[src/rtl/dis_pal_encode.sv]
// rtl/dis_pal_encode.sv - Avalon-ST video packetiser: control packet + video data packet per frame
//
// Purpose:
//   Wraps each incoming raw pixel frame into Avalon-ST video packets. An
//   optional control packet (type 0xF) carries the width, height and interlace
//   nibbles. It is followed by a video data packet (type 0x0) that carries the
//   pixels, which are passed through combinationally.
//
// Ports:
//   clk, rst_n            clock, asynchronous active-low reset
//   din_*                 raw pixel stream in (data/valid/sop/eop, ready out)
//   dout_*                Avalon-ST video stream out (data/valid/sop/eop, ready in)
//   im_width/height       frame geometry, sampled at frame start
//   im_interlaced         interlace nibble, sampled at frame start
//   ctrl_en               emit control packet for this frame, sampled at frame start

module dis_pal_encode #(
  parameter int DATA_WIDTH   = 14,
  parameter int COLOR_BITS   = 14,
  parameter int COLOR_PLANES = 1
) (
  input  logic                  clk,
  input  logic                  rst_n,
  input  logic [DATA_WIDTH-1:0] din_data,
  input  logic                  din_valid,
  input  logic                  din_startofpacket,
  input  logic                  din_endofpacket,
  output logic                  din_ready,
  output logic [DATA_WIDTH-1:0] dout_data,
  output logic                  dout_valid,
  output logic                  dout_startofpacket,
  output logic                  dout_endofpacket,
  input  logic                  dout_ready,
  input  logic [15:0]           im_width,
  input  logic [15:0]           im_height,
  input  logic [3:0]            im_interlaced,
  input  logic                  ctrl_en
);

  // Nine nibbles (w:4, h:4, i:1) spread over COLOR_PLANES nibbles per beat.
  localparam int         N_BODY    = (9 + COLOR_PLANES - 1) / COLOR_PLANES;
  localparam logic [3:0] LAST_BEAT = 4'(N_BODY - 1);

  typedef enum logic [2:0] {
    IDLE,
    CTRL_TYPE,
    CTRL_BODY,
    DATA_TYPE,
    DATA
  } state_t;

  state_t                r_state;
  state_t                w_next;
  logic [3:0]            r_beat_cnt;
  logic [15:0]           r_w;
  logic [15:0]           r_h;
  logic [3:0]            r_i;
  logic                  r_ctrl;
  logic [3:0]            w_nib [9];
  logic [DATA_WIDTH-1:0] w_body;
  logic                  w_sof;

  assign w_sof = din_valid & din_startofpacket;

  // Control body nibbles in transmit order, most significant first.
  always_comb begin
    w_nib[0] = r_w[15:12];
    w_nib[1] = r_w[11:8];
    w_nib[2] = r_w[7:4];
    w_nib[3] = r_w[3:0];
    w_nib[4] = r_h[15:12];
    w_nib[5] = r_h[11:8];
    w_nib[6] = r_h[7:4];
    w_nib[7] = r_h[3:0];
    w_nib[8] = r_i;
  end

  // Plane 0 takes the earliest nibble of the beat; positions past the ninth
  // nibble (only reachable on the last beat) stay zero.
  always_comb begin
    w_body = '0;
    for (int p = 0; p < COLOR_PLANES; p++) begin
      if ((int'(r_beat_cnt) * COLOR_PLANES + p) < 9) begin
        w_body[p*COLOR_BITS +: 4] = w_nib[4'(int'(r_beat_cnt) * COLOR_PLANES + p)];
      end
    end
  end

  always_ff @(posedge clk or negedge rst_n) begin
    if (!rst_n) begin
      r_state    <= IDLE;
      r_beat_cnt <= '0;
      r_w        <= '0;
      r_h        <= '0;
      r_i        <= '0;
      r_ctrl     <= 1'b0;
    end else begin
      r_state <= w_next;
      case (r_state)
        IDLE: begin
          if (w_sof) begin
            r_w    <= im_width;
            r_h    <= im_height;
            r_i    <= im_interlaced;
            r_ctrl <= ctrl_en;
          end
        end
        CTRL_TYPE: begin
          if (dout_ready) r_beat_cnt <= '0;
        end
        CTRL_BODY: begin
          if (dout_ready) r_beat_cnt <= r_beat_cnt + 4'd1;
        end
        default: ;
      endcase
    end
  end

  // Header beats are built only from state and latched registers so they stay
  // stable under backpressure; DATA is a pure combinational passthrough.
  always_comb begin
    w_next             = r_state;
    dout_data          = '0;
    dout_valid         = 1'b0;
    dout_startofpacket = 1'b0;
    dout_endofpacket   = 1'b0;
    din_ready          = 1'b0;
    case (r_state)
      IDLE: begin
        // Stray non-sop pixels are swallowed; the sop pixel is held off and
        // re-presented once the headers are out.
        din_ready = !w_sof;
        if (w_sof) w_next = ctrl_en ? CTRL_TYPE : DATA_TYPE;
      end
      CTRL_TYPE: begin
        dout_valid         = 1'b1;
        dout_startofpacket = 1'b1;
        dout_data[3:0]     = 4'hF;
        if (dout_ready) w_next = CTRL_BODY;
      end
      CTRL_BODY: begin
        dout_valid       = 1'b1;
        dout_data        = w_body;
        dout_endofpacket = (r_beat_cnt == LAST_BEAT);
        if (dout_ready && (r_beat_cnt == LAST_BEAT)) w_next = DATA_TYPE;
      end
      DATA_TYPE: begin
        dout_valid         = 1'b1;
        dout_startofpacket = 1'b1;
        if (dout_ready) w_next = DATA;
      end
      DATA: begin
        dout_data        = din_data;
        dout_valid       = din_valid;
        dout_endofpacket = din_endofpacket;
        din_ready        = dout_ready;
        if (din_valid && dout_ready && din_endofpacket) w_next = IDLE;
      end
      default: w_next = IDLE;
    endcase
  end

endmodule

[config.mk]
export PLATFORM = asap7
export DESIGN_NAME = dis_pal_encode
export DESIGN_NICKNAME = d
export VERILOG_FILES = /design/src/rtl/dis_pal_encode.sv
export SDC_FILE = /design/constraint.sdc
export NUM_CORES = 1
export LEC_CHECK = 0
export ABC_AREA = 1
export BUFFER_PORTS_ARGS = -buffer_cell BUFx2_ASAP7_75t_R
export CAP_MARGIN = 25
export CORE_MARGIN = 0.75
export CORE_UTILIZATION = 49
export CORNER = TC
export DETAILED_ROUTE_END_ITERATION = 8
export PLACE_DENSITY = 0.78
export SLEW_MARGIN = 40
export SYNTH_ARGS = -nofsm -noshare
export SYNTH_HDL_FRONTEND = slang
export SYNTH_SLANG_ARGS = --single-unit
[constraint.sdc]
# times in ps, capacitances in fF
create_clock -name clk -period 240 [get_ports clk]
set_input_delay 12 -clock clk [delete_from_list [all_inputs] [get_ports clk]]
set_output_delay 12 -clock clk [all_outputs]
set_load 10 [all_outputs]
After elaboration in Yosys (flattened, before gate mapping)
Index checks and enable logic that the tools add are counted.
- flip-flop bits (word level): 43
- add/sub/neg operators: 1
- $lt $le $gt $ge: 2
- eq/ne operators: 11
- multiplexer cells: 20
- bitwise operators: 2
- reduce and logical (&&, ||, !) cells: 11
- operators by type and width (operator ; count):
    4-bit 2-to-1 mux ; 5
    4-bit binary-select mux with 4-bit select ; 1
    3-bit 2-to-1 mux ; 5
    3-bit case mux with 5 select lines ; 1
    2-bit != test, second input constant ; 6
    4-bit case mux with 3 select lines ; 1
    10-bit 2-to-1 mux ; 1
    4-bit case mux with 2 select lines ; 1
    3-bit by 2-bit equality test with 1-bit output, second input constant ; 2
    1-bit case mux with 2 select lines ; 3
    4-bit by 5-bit >= comparator with 1-bit output, second input constant ; 1
    5-bit AND reduction ; 1
    4-bit by 1-bit adder with 4-bit output, second input constant ; 1
    4-bit equality test, second input constant ; 1
    4-bit less-than comparator, second input constant ; 1
    4-bit inverter ; 1
    3-bit by 1-bit equality test with 1-bit output, second input constant ; 1
    3-bit equality test, second input constant ; 1
    1-bit logical AND ; 3
    3-bit logical NOT ; 1
    3-bit AND reduction ; 1
    3-bit OR reduction ; 1
    2-bit 2-to-1 mux ; 1
    2-bit AND reduction ; 1
    5 further kinds ; 5

Logic depth before layout (Yosys ltp)
Gate-level depths: netlist of the first run.
- depth in word-level cells: 6
- depth in mapped cells: 8
- gate-level depth less buffers: 7

Least setup slack after synthesis of the first run
Ideal clock, no wire load.
- path type: register to output
- start point: register r_state[2]
- end point: output dout_valid
- arrival time: 233.4 ps
- path slack: -5.4 ps
- stages on the path, launching flop included: 4
- path buffers: 0
- cell sequence: DFFASRHQNx1 > INVx3 > NOR2x1 > AO221x1
- word-level cells in the longest chain between the ends: 3
- elaborated cells between the ends (all ways): 6
- classes of those cells: 4 x eq/ne; 1 x mux; 1 x reduce/logical
- ends and longest elaborated chain (item ; line ; source):
    from (decl) ; 52 ; state_t r_state;
    from (signal assigned) ; 98 ; r_state <= w_next;
    3-bit by 2-bit equality test with 1-bit output / 3-bit by 1-bit equality test with 1-bit output (equally long branches) ; 128 ; case (r_state)
    3-bit OR reduction (no source line) ; -- ;
    1-bit case mux with 2 select lines (*) ; 128 ;
    to (decl) ; 30 ; output logic dout_valid,
Mark *: on every way between the ends. The rest lies on a longest branch, timed or not.

Worst setup path after layout of the first run
- start point: register r_state[0]
- end point: output din_ready
- word-level cells in the longest chain between the ends: 2
- elaborated cells between the ends (all ways): 3
- classes of those cells: 1 x eq/ne; 1 x mux; 1 x reduce/logical
- ends and longest elaborated chain (item ; line ; source):
    3-bit equality test / 3-bit logical NOT (equally long branches) ; 128 ;
    1-bit case mux with 2 select lines (*) ; 128 ;
    to (decl) ; 28 ; output logic din_ready,
Marked as above.

==> impl_metrics.csv, run 1 <==
group,metric,value,unit
status,status,"finished, violations left",
status,violations,"negative setup slack",
sta,finalSetupTns,-1598,ps
cts,cts_tree,"built",
worst_setup_path,critPathMaxFanout,4,
placement,place_hpwl,604.3,µm
global_routing,grt_max_degree,44,
finish,fin_nets,568,
detailed_routing,num_vias,3337,
synth,syn_area_per_cell,0.1397,µm²
detailed_routing,first_iter_violations,80,
cts,cts_buffer_depth,2,
worst_setup_path,critPathKind,"reg2out",
synth,ys_types,25,
finish,utilization,0.7985,
die,fp.coreArea,76.98,µm²
detailed_routing,post-route-drc-count,0,
cts,clk_pin_slew_worst_paths,46,ps
finish,syn2layout_area_growth,57.73,%
worst_setup_path,worst-r2r-setup-slack,-23,ps
hold_path,hold_class,"in2reg",
synth,synth_most_common_cell,"NOR2x1",
die,die_x,10.42,µm
cts,htree_levels,2,
power,power.total,1599,µW
die,die_y,10.42,µm
sta,slew_viol_final,0,
sta,relSlewSlack,0.8137,
synth,synth-main-ff-cell,"DFFASRHQNx1",
detailed_routing,wl_m2,308,µm
global_routing,overflow,0,
detailed_routing,drtPass1Iterations,4,
worst_setup_path,r2r_start,"r_state[0]",
global_routing,grt_pass1_wl,1.473,mm
detailed_routing,avgViaCountPerCell,5.793,
sta,whs,1.843,ps
synth,synth_common_cells,"51 x NOR2x1, 43 x DFFASRHQNx1, 34 x AO21x2",
detailed_routing,wl_m3,476,µm
synth,seq_area_frac_synth,0.4183,
sta,fin_worst_skew,7.727,ps
detailed_routing,routed_wl,889,µm
die,placementRows,32,
synth,synth.top_cell.area_share,0.4183,
sta,max_clock_freq,3.315,GHz
synth,synthArstFlopShare,1.000,
worst_setup_path,critPathCapture,"din_ready",
worst_setup_path,cp-startpoint,"r_state[0]",
synth,yosys_warnings,1,
placement,place.gp.congestion,0.5945,
sta,fin_crit_sh,1.257,
placement,dp_worst_setup_slack,-6.099,ps
die,fp.dieArea,108.5,µm²
global_routing,gr-usage-all-layers,0.1035,
sta,setup_viol,57,
synth,synth.area.top_cells,"DFFASRHQNx1 42%, NOR2x1 11%, AO21x2 8.9%",
worst_setup_path,cp.arrival,290,ps
worst_setup_path,end_kind,"output pin",
synth,ys_seq_elements,43,
sta,rsz0062_at_grt,"true",
die,start_util,0.5062,
sta,setup_slack,-61.64,ps
detailed_routing,detail_route.wl_per_cell,1.543,µm
sta,period_minus_slack,301.6,ps
power,vdd_drop_max,7.869,mV
finish,diodes,0,
worst_setup_path,ff2ff_path_depth,7,
detailed_routing,ant_nets,0,
power,power.density,26010,nW/µm²
cts,cts-root-buf,"BUFx2",
cts,cts.sinks,43,
worst_setup_path,cp.required,228,ps
worst_setup_path,reg2reg_to,"r_h[10]",
worst_setup_path,startpoint_type,"flip-flop",
detailed_routing,top_layer,"M5",
job,cap_violations,0,
placement,io_buffers,74,
cts,cts_buffers,5,
die,ios,75,
sta,hold_violations,0,
cts,clk_latency,58,ps
global_routing,grt_pass1_vias,3343,
power,leakagePower,0.05651,µW
synth,yosys.area.top_type,"DFFASRHQNx1",
sta,worst_slew_pin_slew,59.62,ps
synth,synth_area,38.97,µm²
synth,synthCells,279,
finish,drive_gt1_frac,0.5508,
detailed_routing,wl_m4,84,µm
==> layout by cell type, fill, tap and decap left out, drive strengths merged, types with 6 or more instances in the layout <==
cell type	synthesis	final
AND2	17	17
INV	24	26
BUF	16	205
AOI21	14	14
AND3	6	6
NAND2	13	13
DFFASRHQN	43	43
AO21	63	63
OAI21	18	18
TIEHI	1	43
NOR2	52	52
==> stage by stage <==
step / cell area (µm²) / instances
2_1_floorplan: 41.03 / 321
3_3_place_gp: 48.92 / 471
3_5_place_dp: 48.92 / 471
4_1_cts: 60.01 / 564
5_1_grt: 61.47 / 576
6_report: 61.47 / 576
==> cell families (layout without fill, tap and decap cells) <==
kind of cell / after synthesis / in the layout / synth area share
compound gates: 103 / 103 / 0.2813
simple gates: 91 / 91 / 0.2117
flops: 43 / 43 / 0.4183
buf+inv: 40 / 231 / 0.08343
other cells: 1 / 43 / 0.001122
xor+xnor: 1 / 1 / 0.004115
==> worst min-delay path by stage <==
stage                     cells after the start            end  slack, ps         start
final                                         4        r_w[11]          2  im_width[11]
after global routing                          4         r_h[5]       0.02  im_height[5]
after CTS                                     4        r_w[11]        0.6  im_width[11]
after detailed placement                      2        r_w[11]         37  im_width[11]
after global placement                        2        r_w[11]         37  im_width[11]
after floorplan                               0  r_beat_cnt[0]         -9         rst_n
==> flip-flops by register name, summed over array words and instances, names as in the netlist <==
signal      cells
r_beat_cnt      4
r_i             4
r_state         3
r_h            16
r_w            16
==> report_power, final <==
part           leakage [µW]  internal (µW)  switching [µW]
clock              0.000853           43.3            74.6
combinational        0.0484            522             530
sequential          0.00725            344            84.7
total                0.0565            909             689
==> area by class of cell <==
type | count | area (µm²)
clock inverters | 2 | 0.1750
fillers | 348 | 15.51
inverters | 24 | 1.181
clock buffers | 6 | 0.5686
flip-flops and latches | 43 | 16.30
repair buffers | 199 | 18.98
tie cells | 43 | 1.881
well taps | 64 | 1.866
multi-input cells | 195 | 20.51
==> routing by layer <==
metal	GRT usage	up-vias
M2	0.2276	1750
M6	0	0
M5	0.01773	0
M7	0	-
M1	-	1335
M4	0.02700	41
M3	0.2281	211
==> critical path: stages, from the launching register on <==
cell and delay [ps]:
DFFASRHQNx1 84, NAND2x2 25, BUFx6f 22, NOR2x2 10, BUFx6f 19, NAND2x2 12
INVx2 9, AO21x1 24, BUFx6f 23
==> what timing repair did <==
action | in CTS | in global routing
hold buffers | 76 | 4
gates cloned | 1 | 0
endpoints found under the setup margin | 54 | 61
endpoints found under the hold margin | 84 | 25
gates resized for setup | 93 | 9
setup buffers | 9 | 10
pin swaps | 15 | 13
Note: power is estimated with default switching activity, not from simulation.
==> inputs of run 2 (changes only) <==
==> constraint.sdc (replaced) <==
# times in ps, capacitances in fF
create_clock -name clk -period 240 [get_ports clk]
set_input_delay 12 -clock clk [delete_from_list [all_inputs] [get_ports clk]]
set_output_delay 12 -clock clk [all_outputs]
set_load 2 [all_outputs]
==> run 2 against run 1 <==
Clock skew is 1.1 ps lower. The flow still finishes with violations (negative setup slack). Global-route usage is 0.25 points lower. Largest power group unchanged. Wire length is 9.1% higher. Sequential share of layout area is 0.41 points lower. Clock power hardly changed. Critical path depth is 2 lower. Design area is 1.6% higher. Final cell count is 0.52% higher. Maximum frequency is 2.4% lower. Hold slack worse by 1.2 ps. Combinational power is 11% lower. First-iteration DRC count is 45% lower.
==> impl_metrics.csv, run 2 (synthesized netlist as in run 1, its figures left out) <==
group,metric,value,unit
cts,clk_latency,59,ps
finish,diodes,0,
die,start_util,0.5062,
power,power.total,1513,µW
detailed_routing,ant_nets,0,
sta,setup_viol,57,
cts,clk_pin_slew_worst_paths,45,ps
global_routing,grt_max_degree,44,
placement,io_buffers,74,
worst_setup_path,r2r_start,"r_state[1]",
worst_setup_path,cp_top_family,"flip-flops",
die,fp.dieArea,108.5,µm²
finish,reg_top3,"r_h x16, r_w x16",
hold_path,worstHoldStart,"im_width[10]",
sta,hold_violations,0,
sta,setup_slack,-68.96,ps
power,vdd_drop_max,7.136,mV
cts,cts-root-buf,"BUFx2",
sta,rsz0062_at_grt,"true",
cts,cts_tree,"built",
worst_setup_path,ff2ff_path_depth,7,
cts,htree_levels,2,
hold_path,hold_depth,4,
detailed_routing,wl_m3,522,µm
detailed_routing,wl_m2,319,µm
die,placementRows,32,
finish,final_common_cell,"BUFx2",
die,die_x,10.42,µm
detailed_routing,post-route-drc-count,0,
finish,stdcell_area,62.45,µm²
detailed_routing,routed_wl,970,µm
detailed_routing,first_iter_violations,44,
hold_path,hold_end,"r_w[10]",
finish,fillers,316,
placement,place.gp.congestion,0.5837,
worst_setup_path,reg2reg_to,"r_h[8]",
worst_setup_path,timing.critical_path.mode_cell,"OAI21x1",
worst_setup_path,worst-r2r-setup-slack,-36,ps
detailed_routing,num_vias,3505,
sta,slew_viol_final,0,
cts,cts.sinks,43,
finish,drive_gt1_frac,0.6097,
cts,cts_buffers,5,
placement,place_hpwl,598.7,µm
power,power.density,24240,nW/µm²
sta,worst_slew_pin_slew,64.27,ps
sta,relSlewSlack,0.7992,
die,die_y,10.42,µm
worst_setup_path,startpoint_type,"flip-flop",
sta,max_clock_freq,3.237,GHz
worst_setup_path,slowest_delay,90,ps
power,leakagePower,0.05435,µW
cts,cts_buffer_depth,2,
finish,syn2layout_area_growth,60.23,%
worst_setup_path,critPathKind,"reg2out",
status,status,"finished, violations left",
detailed_routing,drtPass1Iterations,2,
global_routing,overflow,0,
finish,multiInputGateArea,22.66,µm²
job,cap_violations,0,
worst_setup_path,cp.required,228,ps
global_routing,grt_pass1_wl,1.431,mm
hold_path,hold_class,"in2reg",
worst_setup_path,cp.arrival,297,ps
status,violations,"negative setup slack",
worst_setup_path,end_kind,"output pin",
placement,placed_area,48.25,µm²
die,fp.coreArea,76.98,µm²
detailed_routing,detail_route.wl_per_cell,1.675,µm
finish,seq_area,16.30,µm²
worst_setup_path,path_cells,"INVx2 -> AO21x1 -> AOI21x1 -> OAI21x1 -> OAI21x1 -> BUFx3",
global_routing,grt_pass1_vias,3301,
worst_setup_path,critPathMaxFanout,13,
detailed_routing,avgViaCountPerCell,6.054,
finish,fin_nets,571,
finish,final_cell_mix,"146 x BUFx2, 43 x DFFASRHQNx1, 43 x TIEHIx1",
detailed_routing,wl_m4,103,µm
die,ios,75,
sta,fin_crit_sh,1.287,
worst_setup_path,crit_buf_inv,2,
worst_setup_path,critPathSlowestCell,"DFFASRHQNx1",
sta,period_minus_slack,309.0,ps
global_routing,gr-usage-all-layers,0.1011,
sta,fin_worst_skew,6.618,ps
==> run 2: metal layers <==
metal | GRT usage | part of all wire
M6 | 0 | 0
M5 | 0.02429 | 0.025
M3 | 0.2255 | 0.54
M2 | 0.2128 | 0.33
M4 | 0.02589 | 0.11
M7 | 0 | 0
==> run 2: worst register-to-register path, delay by kind of cell, from the launching register on <==
| kind | cells | stage delay [ps] |
|---|---|---|
| simple gates | 4 | 102 |
| compound gates | 1 | 17 |
| flops | 1 | 88 |
| buf+inv | 2 | 53 |
==> run 2: worst max-delay path by stage <==
stage                  start            to  slack, ps  depth (start not counted)
6_report       r_beat_cnt[0]  dout_data[0]        -69                          6
5_1_grt        r_beat_cnt[0]  dout_data[0]        -84                          6
4_1_cts        r_beat_cnt[0]  dout_data[0]        -60                          7
3_5_place_dp   r_beat_cnt[0]  dout_data[0]         -5                          6
3_3_place_gp   r_beat_cnt[0]  dout_data[0]         -1                          6
2_1_floorplan     r_state[2]        r_h[0]       -0.7                          6
==> run 2: report_power, final <==
part / total, µW / internal, µW / switching [µW]
Clock: 117 / 43.1 / 74.2
Combinational: 930 / 504 / 427
Sequential: 466 / 344 / 121
Total: 1510 / 891 / 622
==> run 2: cell type report <==
type	count	area share
multi-input combinational	196	0.3628
timing repair buffer	201	0.2858
sequential	43	0.2610
tie	43	0.03012
tap	64	0.02989
inverter	24	0.01845
clock buffer	6	0.009106
clock inverter	2	0.002802
==> run 2: timing repair <==
| item | in CTS | in global routing |
|---|---|---|
| endpoints found under the hold margin | 83 | 29 |
| pin swaps | 15 | 13 |
| gates resized for setup | 66 | 49 |
| gates cloned | 4 | 2 |
| hold buffers | 76 | 8 |
| setup buffers | 8 | 6 |
| endpoints found under the setup margin | 54 | 60 |
==> run 2: stage by stage <==
step / hold WS [ps] / utilization / instances / setup slack, ps / TNS, ps
2_1_floorplan: -9.163 / - / 321 / -0.6567 / -19.70
3_5_place_dp: 37.32 / 0.6267 / 467 / -5.076 / -14.03
3_3_place_gp: 36.84 / 0.6267 / 467 / -0.9707 / -3.154
6_report: 0.6021 / 0.8112 / 579 / -68.96 / -2073
4_1_cts: 0.1153 / 0.7570 / 563 / -59.71 / -1016
5_1_grt: -2.311 / 0.8112 / 579 / -83.86 / -2446
